File: config.mk
export PLATFORM = ihp-sg13g2
export DESIGN_NAME = huff_feed_ctrl
export DESIGN_NICKNAME = d
export VERILOG_FILES = /design/src/rtl/huff_pkg.sv /design/src/rtl/huff_chunk_slicer.sv /design/src/rtl/huff_feed_ctrl.sv
export SDC_FILE = /design/constraint.sdc
export NUM_CORES = 1
export LEC_CHECK = 0
export BUFFER_PORTS_ARGS = -buffer_cell sg13g2_buf_4
export CAP_MARGIN = 20
export CELL_PAD_IN_SITES_DETAIL_PLACEMENT = 1
export CELL_PAD_IN_SITES_GLOBAL_PLACEMENT = 2
export CORE_AREA = 25 25 159 162
export DETAILED_ROUTE_END_ITERATION = 12
export DIE_AREA = 0 0 184 187
export PLACE_DENSITY_LB_ADDON = 0.1
export SLEW_MARGIN = 25
export SYNTH_ARGS = -nofsm -noshare
export SYNTH_HDL_FRONTEND = slang
export SYNTH_SLANG_ARGS = --single-unit
File: constraint.sdc
create_clock -name clk -period 1.3 [get_ports clk]
set_input_delay 0.065 -clock clk [delete_from_list [all_inputs] [get_ports clk]]
set_output_delay 0.065 -clock clk [all_outputs]
set_load 0.005 [all_outputs]
File: src/rtl/huff_pkg.sv
// huff_pkg -- definitions shared by the Huffman decoder feed controller.
//
// Contents:
//   huff_state_t  : controller FSM states
//   HUFF_CHUNK_W  : default decoder chunk width (bits per transfer)
//   LEN_W         : width of the chunk-length field (values 1..4)
//   SYM_W         : width of the per-frame decoded-symbol counter
//   BITS_W        : width of the frame bit-count / remaining-bit counter
//   sat_inc()     : saturating increment used for the symbol counter
package huff_pkg;

    typedef enum logic [2:0] {
        ST_IDLE  = 3'd0,
        ST_FETCH = 3'd1,
        ST_SEND  = 3'd2,
        ST_DRAIN = 3'd3,
        ST_DONE  = 3'd4,
        ST_ERR   = 3'd5
    } huff_state_t;

    localparam int HUFF_CHUNK_W = 4;
    localparam int LEN_W        = 3;
    localparam int SYM_W        = 8;
    localparam int BITS_W       = 16;

    // Counter sticks at all-ones instead of wrapping.
    function automatic logic [SYM_W-1:0] sat_inc(input logic [SYM_W-1:0] v);
        return (&v) ? v : v + 1'b1;
    endfunction

endpackage

File: src/rtl/huff_chunk_slicer.sv
// huff_chunk_slicer -- holds one input word and presents it to the decoder
// CHUNK_W bits at a time, MSB first.
//
// Ports:
//   clk, reset : clock, asynchronous active-high reset (clears word and index)
//   load_i     : capture word_i, restart at chunk 0
//   word_i     : incoming encoded word
//   adv_i      : current chunk consumed, move to the next one
//   rem_i      : bits still owed to the decoder for this frame
//   chunk_o    : current chunk, MSB first, bits beyond rem_i forced to 0
//   len_o      : valid bits in chunk_o = min(CHUNK_W, rem_i)
//   last_o     : current chunk is the final chunk of the word
module huff_chunk_slicer
    import huff_pkg::*;
#(
    parameter int WORD_W  = 16,
    parameter int CHUNK_W = HUFF_CHUNK_W
) (
    input  logic               clk,
    input  logic               reset,
    input  logic               load_i,
    input  logic [WORD_W-1:0]  word_i,
    input  logic               adv_i,
    input  logic [BITS_W-1:0]  rem_i,
    output logic [CHUNK_W-1:0] chunk_o,
    output logic [LEN_W-1:0]   len_o,
    output logic               last_o
);

    localparam int NCHUNK = WORD_W / CHUNK_W;
    localparam int IDX_W  = (NCHUNK > 1) ? $clog2(NCHUNK) : 1;

    logic [WORD_W-1:0] word_q, word_d;
    logic [IDX_W-1:0]  idx_q, idx_d;

    // The word is shifted left on each advance so the current chunk always
    // sits in the top CHUNK_W bits.
    always_comb begin
        word_d = word_q;
        idx_d  = idx_q;
        if (load_i) begin
            word_d = word_i;
            idx_d  = '0;
        end else if (adv_i) begin
            word_d = word_q << CHUNK_W;
            idx_d  = idx_q + 1'b1;
        end
    end

    always_ff @(posedge clk or posedge reset) begin
        if (reset) begin
            word_q <= '0;
            idx_q  <= '0;
        end else begin
            word_q <= word_d;
            idx_q  <= idx_d;
        end
    end

    assign last_o = (idx_q == IDX_W'(NCHUNK - 1));

    always_comb begin
        len_o = (rem_i >= BITS_W'(CHUNK_W)) ? LEN_W'(CHUNK_W) : rem_i[LEN_W-1:0];
        // Keep only the top len_o bits so a short final chunk is zero-padded.
        for (int i = 0; i < CHUNK_W; i++) begin
            chunk_o[CHUNK_W-1-i] = word_q[WORD_W-1-i] & (LEN_W'(i) < len_o);
        end
    end

endmodule

File: src/rtl/huff_feed_ctrl.sv
// huff_feed_ctrl -- feeds an encoded bit stream, word by word, into a
// Huffman decoder as CHUNK_W-bit chunks and tracks frame completion.
//
// Ports:
//   clk, reset    : clock, asynchronous active-high reset
//   frame_start   : start-of-frame pulse (honoured in IDLE, DONE, ERR)
//   frame_bits    : total encoded bits in the frame
//   frame_syms    : decoded symbols expected for the frame
//   s_word_valid/s_word/s_word_ready : encoded word input handshake
//   dec_svalid/dec_in_bits/dec_in_len/dec_aready : chunk output handshake;
//                   dec_svalid is a one-cycle-gap pulse train
//   dec_tvalid    : decoder produced a symbol
//   busy          : frame in progress (FETCH/SEND/DRAIN)
//   done          : frame complete, held until next frame_start or reset
//   err_timeout   : decoder went quiet for TIMEOUT cycles while draining
//   sym_count     : symbols decoded this frame, saturating
//
// Build option: define HUFF_FEED_TIMEOUT_EN to include the drain watchdog.
// Without it err_timeout is tied low and DRAIN waits indefinitely.
module huff_feed_ctrl
    import huff_pkg::*;
#(
    parameter int WORD_W  = 16,
    parameter int CHUNK_W = HUFF_CHUNK_W,
    parameter int TIMEOUT = 64
) (
    input  logic               clk,
    input  logic               reset,
    input  logic               frame_start,
    input  logic [BITS_W-1:0]  frame_bits,
    input  logic [SYM_W-1:0]   frame_syms,
    input  logic               s_word_valid,
    input  logic [WORD_W-1:0]  s_word,
    output logic               s_word_ready,
    output logic               dec_svalid,
    output logic [CHUNK_W-1:0] dec_in_bits,
    output logic [LEN_W-1:0]   dec_in_len,
    input  logic               dec_aready,
    input  logic               dec_tvalid,
    output logic               busy,
    output logic               done,
    output logic               err_timeout,
    output logic [SYM_W-1:0]   sym_count
);

    huff_state_t       state_q;
    logic [BITS_W-1:0] rem_q;
    logic [SYM_W-1:0]  syms_q;
    logic [SYM_W-1:0]  sym_q;
    logic              ready_q;
    logic              svalid_q;
    logic              busy_q;
    logic              done_q;
    logic              word_last;
    logic              load;
    logic              xfer;

`ifdef HUFF_FEED_TIMEOUT_EN
    localparam int TMO_W = $clog2(TIMEOUT + 1);
    logic [TMO_W-1:0] tmo_q;
    logic             err_q;
`else
    // TIMEOUT only matters when the drain watchdog is compiled in.
    logic unused_timeout;
    assign unused_timeout = (TIMEOUT > 0);
`endif

    assign load = (state_q == ST_FETCH) && s_word_valid;
    assign xfer = (state_q == ST_SEND) && svalid_q && dec_aready;

    huff_chunk_slicer #(
        .WORD_W  (WORD_W),
        .CHUNK_W (CHUNK_W)
    ) u_slicer (
        .clk     (clk),
        .reset   (reset),
        .load_i  (load),
        .word_i  (s_word),
        .adv_i   (xfer),
        .rem_i   (rem_q),
        .chunk_o (dec_in_bits),
        .len_o   (dec_in_len),
        .last_o  (word_last)
    );

    always_ff @(posedge clk or posedge reset) begin
        if (reset) begin
            state_q  <= ST_IDLE;
            rem_q    <= '0;
            syms_q   <= '0;
            sym_q    <= '0;
            ready_q  <= 1'b0;
            svalid_q <= 1'b0;
            busy_q   <= 1'b0;
            done_q   <= 1'b0;
`ifdef HUFF_FEED_TIMEOUT_EN
            tmo_q    <= '0;
            err_q    <= 1'b0;
`endif
        end else begin
            if (dec_tvalid && (state_q != ST_IDLE)) begin
                sym_q <= sat_inc(sym_q);
            end
`ifdef HUFF_FEED_TIMEOUT_EN
            // Quiet-cycle counter only runs while draining.
            if ((state_q == ST_DRAIN) && !dec_tvalid) begin
                tmo_q <= tmo_q + 1'b1;
            end else begin
                tmo_q <= '0;
            end
`endif
            case (state_q)
                ST_IDLE, ST_DONE, ST_ERR: begin
                    if (frame_start) begin
                        rem_q  <= frame_bits;
                        syms_q <= frame_syms;
                        sym_q  <= '0;
`ifdef HUFF_FEED_TIMEOUT_EN
                        err_q  <= 1'b0;
`endif
                        if (frame_bits == '0) begin
                            state_q <= ST_DONE;
                            done_q  <= 1'b1;
                            busy_q  <= 1'b0;
                        end else begin
                            state_q <= ST_FETCH;
                            done_q  <= 1'b0;
                            busy_q  <= 1'b1;
                            ready_q <= 1'b1;
                        end
                    end
                end
                ST_FETCH: begin
                    if (s_word_valid) begin
                        ready_q  <= 1'b0;
                        svalid_q <= 1'b1;
                        state_q  <= ST_SEND;
                    end
                end
                ST_SEND: begin
                    if (!svalid_q) begin
                        // Gap cycle after a transfer is over; offer next chunk.
                        svalid_q <= 1'b1;
                    end else if (dec_aready) begin
                        svalid_q <= 1'b0;
                        rem_q    <= rem_q - BITS_W'(dec_in_len);
                        if (rem_q == BITS_W'(dec_in_len)) begin
                            state_q <= ST_DRAIN;
                        end else if (word_last) begin
                            state_q <= ST_FETCH;
                            ready_q <= 1'b1;
                        end
                    end
                end
                ST_DRAIN: begin
                    if (sym_q >= syms_q) begin
                        state_q <= ST_DONE;
                        busy_q  <= 1'b0;
                        done_q  <= 1'b1;
                    end
`ifdef HUFF_FEED_TIMEOUT_EN
                    else if (!dec_tvalid && (tmo_q == TMO_W'(TIMEOUT - 1))) begin
                        state_q <= ST_ERR;
                        busy_q  <= 1'b0;
                        err_q   <= 1'b1;
                    end
`endif
                end
                default: begin
                    state_q <= ST_IDLE;
                end
            endcase
        end
    end

    assign s_word_ready = ready_q;
    assign dec_svalid   = svalid_q;
    assign busy         = busy_q;
    assign done         = done_q;
    assign sym_count    = sym_q;
`ifdef HUFF_FEED_TIMEOUT_EN
    assign err_timeout  = err_q;
`else
    assign err_timeout  = 1'b0;
`endif

endmodule

==> out/metrics.yaml, run 1 <==
cts_buffers: 17
skew_ns: 0.00298
routedWlPerCell_um: 25.9
timing.final.ws_setup_ns: -0.0916
placed_cell_area_sq_um: 6890
num_rows: 35
crit_fanout: 5
ctsHtreeMaxLevel: 4
clk_root_buffer_cell: "buf_4"
dp_hpwl_mm: 10.9
via_per_inst: 5.59
worstSetupEndpointType: "primary output"
synth_area_leaders: "dfrbpq_1, o21ai_1, nand2_1"
grt_overflow: 0
postSynthCellCount: 365
yosysWarningCount: 1
maxCapViolCount: 0
max-slew-margin-rel: 0.907
drtPass1Iterations: 4
critPathCapture: "dec_in_len[2]"
clockBufferDepth: 2
p_int_uw: 5580
netlist_area_sq_um: 5590
post-route-period-util: 1.07
wl_metal2_mm: 8.03
r2r_slack_ns: -0.06
grt_max_degree: 17
fmax_mhz: 719
cts_tree: "built"
areaGrowthSynthToFinish_pct: 48.3
wl_metal3_mm: 6.37
p_switching_uw: 2190
fin_util: 0.470
status: "finished, violations left"
clk_latency_ns: 0.33
taps: 0
route.vias.total: 3133
p_seq_frac: 0.487
dr.first_iter.drc_count: 94
fin_area_sq_um: 8300
r2r_end: "rem_q[7]"
cp-start-kind: "flip-flop"
diodes: 0
drv_fanout: 1
finalHoldViolCount: 0
die_width_um: 184
gp_congestion: 0.504
worstMarginPinSlew_ns: 0.234
leakage_uw: 0.597
grt_first_pass_wirelength_mm: 23.1
io_pins: 66
ys_seq_area_frac: 0.499
synth_flop_cell: "dfrbpq_1"
design.core.area_sq_um: 17700
irDropWorstVdd_mv: 12.2
grt_use_total: 0.0596
crit_arrival_ns: 1.33
pwr-share-comb: 0.321
syn_area_per_cell_sq_um: 15.3
synth.top_cell.area_share: 0.499
wl_mm: 14.5
path_class: "flip-flop to primary output"
synthTopCellsByCount: "dfrbpq_1, nand2_1, o21ai_1"
io_buffer_count: 64
cts_sinks: 57
drc: 0
power_uw: 7770
yosys.area.top_type: "dfrbpq_1"
syn_nets: 411
hp-start: "frame_bits[6]"
drive_gt1_frac: 0.245
rsz0062_at_grt: "yes"
die_height_um: 187
cp-startpoint: "rem_q[9]"
metal4_length_um: 90
slew_violations: 0
r2r_start: "rem_q[9]"
violations: "fanout limit, setup timing"
ff2ff_path_depth: 13
yosysMostFrequentCell: "dfrbpq_1"
power.share.switching: 0.282
synthDistinctLibCells: 30
clkPwrFrac: 0.193
path_clk_slew_ns: 0.03
p_per_area_nw_per_um2: 937
crit_required_ns: 1.24
ys_ff_latch: 57
initial_utilization: 0.317
antenna_found_initial: 0
period_minus_slack_ns: 1.39
die_area_sq_um: 34400
postRouteAntennaNets: 0
min_path_type: "primary input to flip-flop"
grt_pass1_vias: 3554
final_nets: 601
setup_viol: 8
-- power by group through the flow --
stage	combinational, uW	sequential (uW)	clock (uW)
floorplan	1360	3720	0
global placement	2230	3780	0
detailed placement	2260	3790	0
CTS	2410	3780	1540
global route	2820	3860	1630
finish	2490	3780	1500
-- per-layer routing --
layer	GRT usage	part of all wire
Metal3	0.0934	0.44
Metal5	0	0
Metal4	0	0.0062
Metal2	0.152	0.55
-- layout make-up --
type | count | area (sq um)
clock buffers | 17 | 392
clock inverters | 7 | 38.1
fillers | 1224 | 9360
inverters | 25 | 138
multi-input cells | 268 | 2630
flip-flops and latches | 57 | 2800
tie cells | 1 | 7.26
repair buffers | 185 | 2290
-- flip-flops by register name (all words and copies together) (netlist names) --
name,cells
sym_count,8
busy,1
dec_svalid,1
u_slicer.word_q,16
state_q,3
u_slicer.idx_q,2
s_word_ready,1
rem_q,16
done,1
syms_q,8
-- cell families after synthesis --
kind of cell / after synthesis / share of synthesized area
compound gates: 107 / 0.188
xor+xnor: 1 / 0.00260
buf+inv: 39 / 0.0448
flops: 57 / 0.499
mux: 8 / 0.0260
other cells: 1 / 0.00130
simple gates: 152 / 0.238
-- repair_timing --
item / in CTS / in global routing
endpoints found under the setup margin: 12 / 36
endpoints found under the hold margin: 40 / 0
gates cloned: 0 / 0
gates resized for setup: 14 / 26
pin swaps: 4 / 17
hold buffers: 40 / 0
setup buffers: 19 / 11
-- worst max-delay path: stages, from the launching register on --
cell and delay (ns):
dfrbpq_2 0.19, nor4_2 0.18, buf_2 0.13, nand2_2 0.06, nor2_2 0.09, inv_2 0.05, buf_8 0.08, buf_1 0.08
buf_8 0.08, buf_4 0.07
-- layout by cell type, fill, tap and decap left out, types with 8 or more instances in the layout --
master	synthesis	final
buf_2	3	21
and2_1	9	9
nand3_1	9	9
nor3_2	5	8
mux2_1	8	8
buf_4	1	67
nor2b_1	14	14
nand2_1	50	46
o21ai_1	48	48
a21oi_1	28	24
buf_1	10	54
dlygate4sd3_1	0	40
buf_8	0	20
inv_1	25	31
nor2_1	27	24
nand2b_1	8	8
a22oi_1	21	21
dfrbpq_1	57	53
-- worst min-delay path by stage --
stage                         endpoint  cells past startpoint
global route                  rem_q[6]                      4
detailed placement  u_slicer.word_q[0]                      3
global placement    u_slicer.word_q[0]                      3
floorplan                    syms_q[3]                      2
finish                        rem_q[6]                      4
CTS                           rem_q[6]                      4
-- stage by stage --
stage	setup WS [ns]	setup TNS [ns]	hold WS [ns]	std cells
final	-0.0916	-0.425	0.0215	560
after global routing	-0.249	-1.79	0.00214	560
after CTS	-0.126	-0.748	0.00785	556
after detailed placement	-0.00500	-0.0131	0.230	474
after global placement	-0.00116	-0.00116	0.227	474
after floorplan	0.0279	0	0.161	365
No activity file was read; power rests on OpenSTA's default activity.
==> inputs of run 2 (changes only) <==
--- a/config.mk
+++ b/config.mk
@@ -17,3 +17,4 @@
 export SYNTH_ARGS = -nofsm -noshare
 export SYNTH_HDL_FRONTEND = slang
 export SYNTH_SLANG_ARGS = --single-unit
+export TNS_END_PERCENT = 30
==> out/metrics.yaml, run 2 (synthesis results as in run 1) <==
violations: "fanout limit, setup timing"
cts_sinks: 57
r2r_start: "rem_q[9]"
ctsHtreeMaxLevel: 4
areaGrowthSynthToFinish_pct: 46.9
io_buffer_count: 64
taps: 0
fmax_mhz: 731
irDropWorstVdd_mv: 12.0
pre_cts_slack_ns: -0.00500
drv_fanout: 1
mostFrequentLayoutCell: "buf_4"
grt_use_total: 0.0596
status: "finished, violations left"
dr.first_iter.drc_count: 91
route.vias.total: 3115
power_uw: 7690
num_rows: 35
clk_root_buffer_cell: "buf_4"
hold_ws_ns: 0.0193
fin_util: 0.465
clockBufferDepth: 2
die_width_um: 184
p_per_area_nw_per_um2: 937
cp-start-kind: "flip-flop"
clk_latency_ns: 0.33
rsz0062_at_grt: "yes"
final_nets: 595
top_regs: "rem_q x16, u_slicer.word_q x16"
timing.final.ws_setup_ns: -0.0673
drc: 0
antenna_found_initial: 0
max-slew-margin-rel: 0.906
design.core.area_sq_um: 17700
drive_gt1_frac: 0.231
slew_violations: 0
min_path_type: "primary input to flip-flop"
crit_required_ns: 1.24
grt_pass1_vias: 3559
path_class: "flip-flop to primary output"
crit_fanout: 5
diodes: 0
fill_cells: 1228
period_minus_slack_ns: 1.37
dp_hpwl_mm: 10.9
die_area_sq_um: 34400
grt_first_pass_wirelength_mm: 23.1
die_height_um: 187
worstMarginPinSlew_ns: 0.237
path_clk_slew_ns: 0.03
cp-startpoint: "rem_q[9]"
final_cell_mix: "buf_4, buf_1, dfrbpq_1"
finalHoldViolCount: 0
initial_utilization: 0.317
setup_viol: 8
via_per_inst: 5.62
postRouteAntennaNets: 0
grt_max_degree: 17
hp-start: "frame_bits[6]"
drtPass1Iterations: 4
post-route-period-util: 1.05
crit_arrival_ns: 1.30
leakage_uw: 0.602
wl_mm: 14.4
maxCapViolCount: 0
cts_tree: "built"
worstSetupEndpointType: "primary output"
cts_buffers: 17
grt_overflow: 0
gp_congestion: 0.504
skew_ns: 0.00309
routedWlPerCell_um: 26.1
io_pins: 66
## run 2: cell types whose count changed in the layout (fill, tap and decap cells not counted), sizes merged
cell	change
buf	-6
## run 2: power by group
group	internal, uW	switching, uW
sequential	3430	349
clock	941	559
combinational	1150	1260
total	5520	2170
## run 2: path summary, 6_finish.rpt
| check | depth (start not counted) | to | slack (ns) |
|---|---|---|---|
| min | 4 | rem_q[6] | 0.02 |
| min in group asynchronous | 2 | u_slicer.word_q[9] | 0.08 |
| max | 9 | dec_in_len[2] | -0.07 |
| max reg2reg | 13 | rem_q[7] | -0.05 |
| min reg2reg | 2 | u_slicer.word_q[4] | 0.28 |
| max in group asynchronous | 4 | syms_q[6] | 0.83 |
## run 2: cell type report
cell class | count | area, sq um | area share
clock inverter | 7 | 38.1 | 0.00464
multi-input combinational | 268 | 2620 | 0.319
inverter | 25 | 138 | 0.0168
timing repair buffer | 179 | 2220 | 0.270
sequential | 57 | 2800 | 0.341
clock buffer | 17 | 392 | 0.0477
tie | 1 | 7.26 | 0.000884
## run 2: repair_timing
item,in CTS,in global routing
endpoints found under the setup margin,12,36
pin swaps,4,6
endpoints found under the hold margin,40,0
setup buffers,19,4
gates resized for setup,14,16
hold buffers,40,0
## run 2: per-stage QoR
| stage | setup TNS (ns) | instance area, sq um | instances |
|---|---|---|---|
| final | -0.356 | 8210 | 554 |
| after global placement | -0.00116 | 6890 | 474 |
| after detailed placement | -0.0131 | 6890 | 474 |
| after global routing | -1.81 | 8210 | 554 |
| after floorplan | 0 | 5590 | 365 |
| after CTS | -0.857 | 8180 | 557 |
## run 2: routing by layer
metal | share of wire | GRT usage | routed length (um)
Metal4 | 0.0060 | 0 | 86
Metal2 | 0.56 | 0.152 | 8030
Metal3 | 0.44 | 0.0934 | 6320
Metal5 | 0 | 0 | 0
## run 2: worst max-delay path, stage by stage (launching register included)
cell      delay (ns)
dfrbpq_2        0.19
nor4_2          0.17
buf_2           0.12
nand2_2         0.05
nor2_2          0.08
inv_2           0.05
buf_8           0.08
buf_1           0.08
buf_8           0.08
buf_4           0.07
==> inputs of run 3 (changes only) <==
--- a/config.mk
+++ b/config.mk
@@ -13,6 +13,7 @@
 export DETAILED_ROUTE_END_ITERATION = 12
 export DIE_AREA = 0 0 184 187
 export PLACE_DENSITY_LB_ADDON = 0.1
+export SKIP_CTS_REPAIR_TIMING = 1
 export SLEW_MARGIN = 25
 export SYNTH_ARGS = -nofsm -noshare
 export SYNTH_HDL_FRONTEND = slang
==> constraint.sdc (replaced) <==
create_clock -name clk -period 1.2 [get_ports clk]
set_input_delay 0.06 -clock clk [delete_from_list [all_inputs] [get_ports clk]]
set_output_delay 0.06 -clock clk [all_outputs]
set_load 0.005 [all_outputs]
==> out/metrics.yaml, run 3 (synthesis results as in run 1) <==
status: "finished, violations left"
violations: "fanout limit, setup timing"
dr.first_iter.drc_count: 114
crit_required_ns: 1.14
taps: 0
metal4_length_um: 92
path_depth: 8
die_height_um: 187
die_area_sq_um: 34400
drv_fanout: 1
wl_mm: 14.9
via_per_inst: 5.73
grt_overflow: 0
io_buffer_count: 64
grt_use_total: 0.0580
min_path_type: "primary input to flip-flop"
wl_metal2_mm: 8.29
drive_gt1_frac: 0.245
clk_latency_ns: 0.33
path_class: "flip-flop to primary output"
fin_util: 0.477
top_regs: "rem_q x16, u_slicer.word_q x16"
post-route-period-util: 1.14
worstMarginPinSlew_ns: 0.254
grt_first_pass_wirelength_mm: 22.5
crit_family: "simple AND/OR/NAND/NOR gates"
fmax_mhz: 733
ff2ff_path_depth: 8
design.core.area_sq_um: 17700
num_rows: 35
dp_hpwl_mm: 11.5
power_uw: 8590
period_minus_slack_ns: 1.36
rsz0062_at_grt: "yes"
cp_slowest_cell: "nor4_2"
skew_ns: 0.00371
routedWlPerCell_um: 26.0
cts_sinks: 57
wl_metal3_mm: 6.57
leakage_uw: 0.585
io_pins: 66
cts_buffers: 17
slew_violations: 0
timing.final.ws_setup_ns: -0.164
holdPathStages: 4
cts_tree: "built"
worstPathBufferInverterCount: 3
final_nets: 616
cpPeakStageDelay_ns: 0.21
final_cell_mix: "buf_1, buf_4, dfrbpq_1"
crit_fanout: 5
areaGrowthSynthToFinish_pct: 50.7
cp-start-kind: "flip-flop"
drtPass1Iterations: 4
finalSetupTns_ns: -1.10
setup_viol: 17
finalHoldViolCount: 0
clk_root_buffer_cell: "buf_4"
ctsHtreeMaxLevel: 4
max-slew-margin-rel: 0.899
gp_congestion: 0.505
maxCapViolCount: 0
route.top_layer_used: "Metal4"
worstSetupEndpointType: "primary output"
drc: 0
crit_arrival_ns: 1.30
mostFrequentLayoutCell: "buf_1"
irDropWorstVdd_mv: 8.72
grt_pass1_vias: 3380
diodes: 0
postRouteAntennaNets: 0
p_per_area_nw_per_um2: 1020
die_width_um: 184
antenna_found_initial: 0
clockBufferDepth: 2
initial_utilization: 0.317
path_clk_slew_ns: 0.03
grt_max_degree: 17
crit_chain: "nor4_2 > nand2_2 > nor2_2 > inv_2 > buf_8 > nor3_1 > nor2b_1 > buf_4"
route.vias.total: 3294
## run 3: changes by cell type in the layout (fill, tap and decap cells not counted), moves of 4 or more
cell     change
nor2_1       -4
a21oi_2      +5
a21oi_1      -5
buf_1       +20
buf_2        -4
nor2_2       +4
buf_4        +5
## run 3: final cells by class
class | count | area [sq um]
repair buffers | 200 | 2400
clock inverters | 7 | 38.1
fillers | 1239 | 9230
clock buffers | 17 | 392
flip-flops and latches | 57 | 2800
multi-input cells | 268 | 2650
inverters | 25 | 140
tie cells | 1 | 7.26
## run 3: worst register-to-register path, delay by kind of cell, from the launching register on
family | cells | stage delay [ns]
buffers and inverters | 2 | 0.25
and+or+nand+nor | 3 | 0.41
DFF | 1 | 0.19
AOI/OAI and AO/OA | 3 | 0.30
## run 3: metal layers
layer / up-vias / global-route usage
Metal4: 0 / 0.000532
Metal2: 1530 / 0.143
Metal3: 27 / 0.0942
Metal5: - / 0
Metal1: 1737 / -
## run 3: worst paths after layout
path	slack, ns	end	startpoint
setup / recovery	-0.16	dec_in_bits[3]	rem_q[12]
hold / removal	0.003	sym_count[0]	frame_start
setup reg to reg	-0.06	state_q[2]	rem_q[12]
hold reg to reg	0.28	u_slicer.word_q[4]	u_slicer.word_q[0]
max in group asynchronous	0.46	rem_q[4]	reset
min in group asynchronous	0.39	sym_count[1]	reset
## run 3: power breakdown
part	switching (uW)	internal, uW
sequential	341	3720
clock	589	1020
combinational	1520	1400
## run 3: per-stage QoR
step           cell area, sq um  worst slack (ns)  hold WS [ns]  instances
3_5_place_dp               7090           -0.0468         0.224        497
5_1_grt                    8430            -0.273       0.00396        575
3_3_place_gp               7090           -0.0454         0.220        497
4_1_cts                    7520            -0.332        -0.128        521
2_1_floorplan              5590            0.0567         0.156        365
6_report                   8430            -0.164       0.00270        575
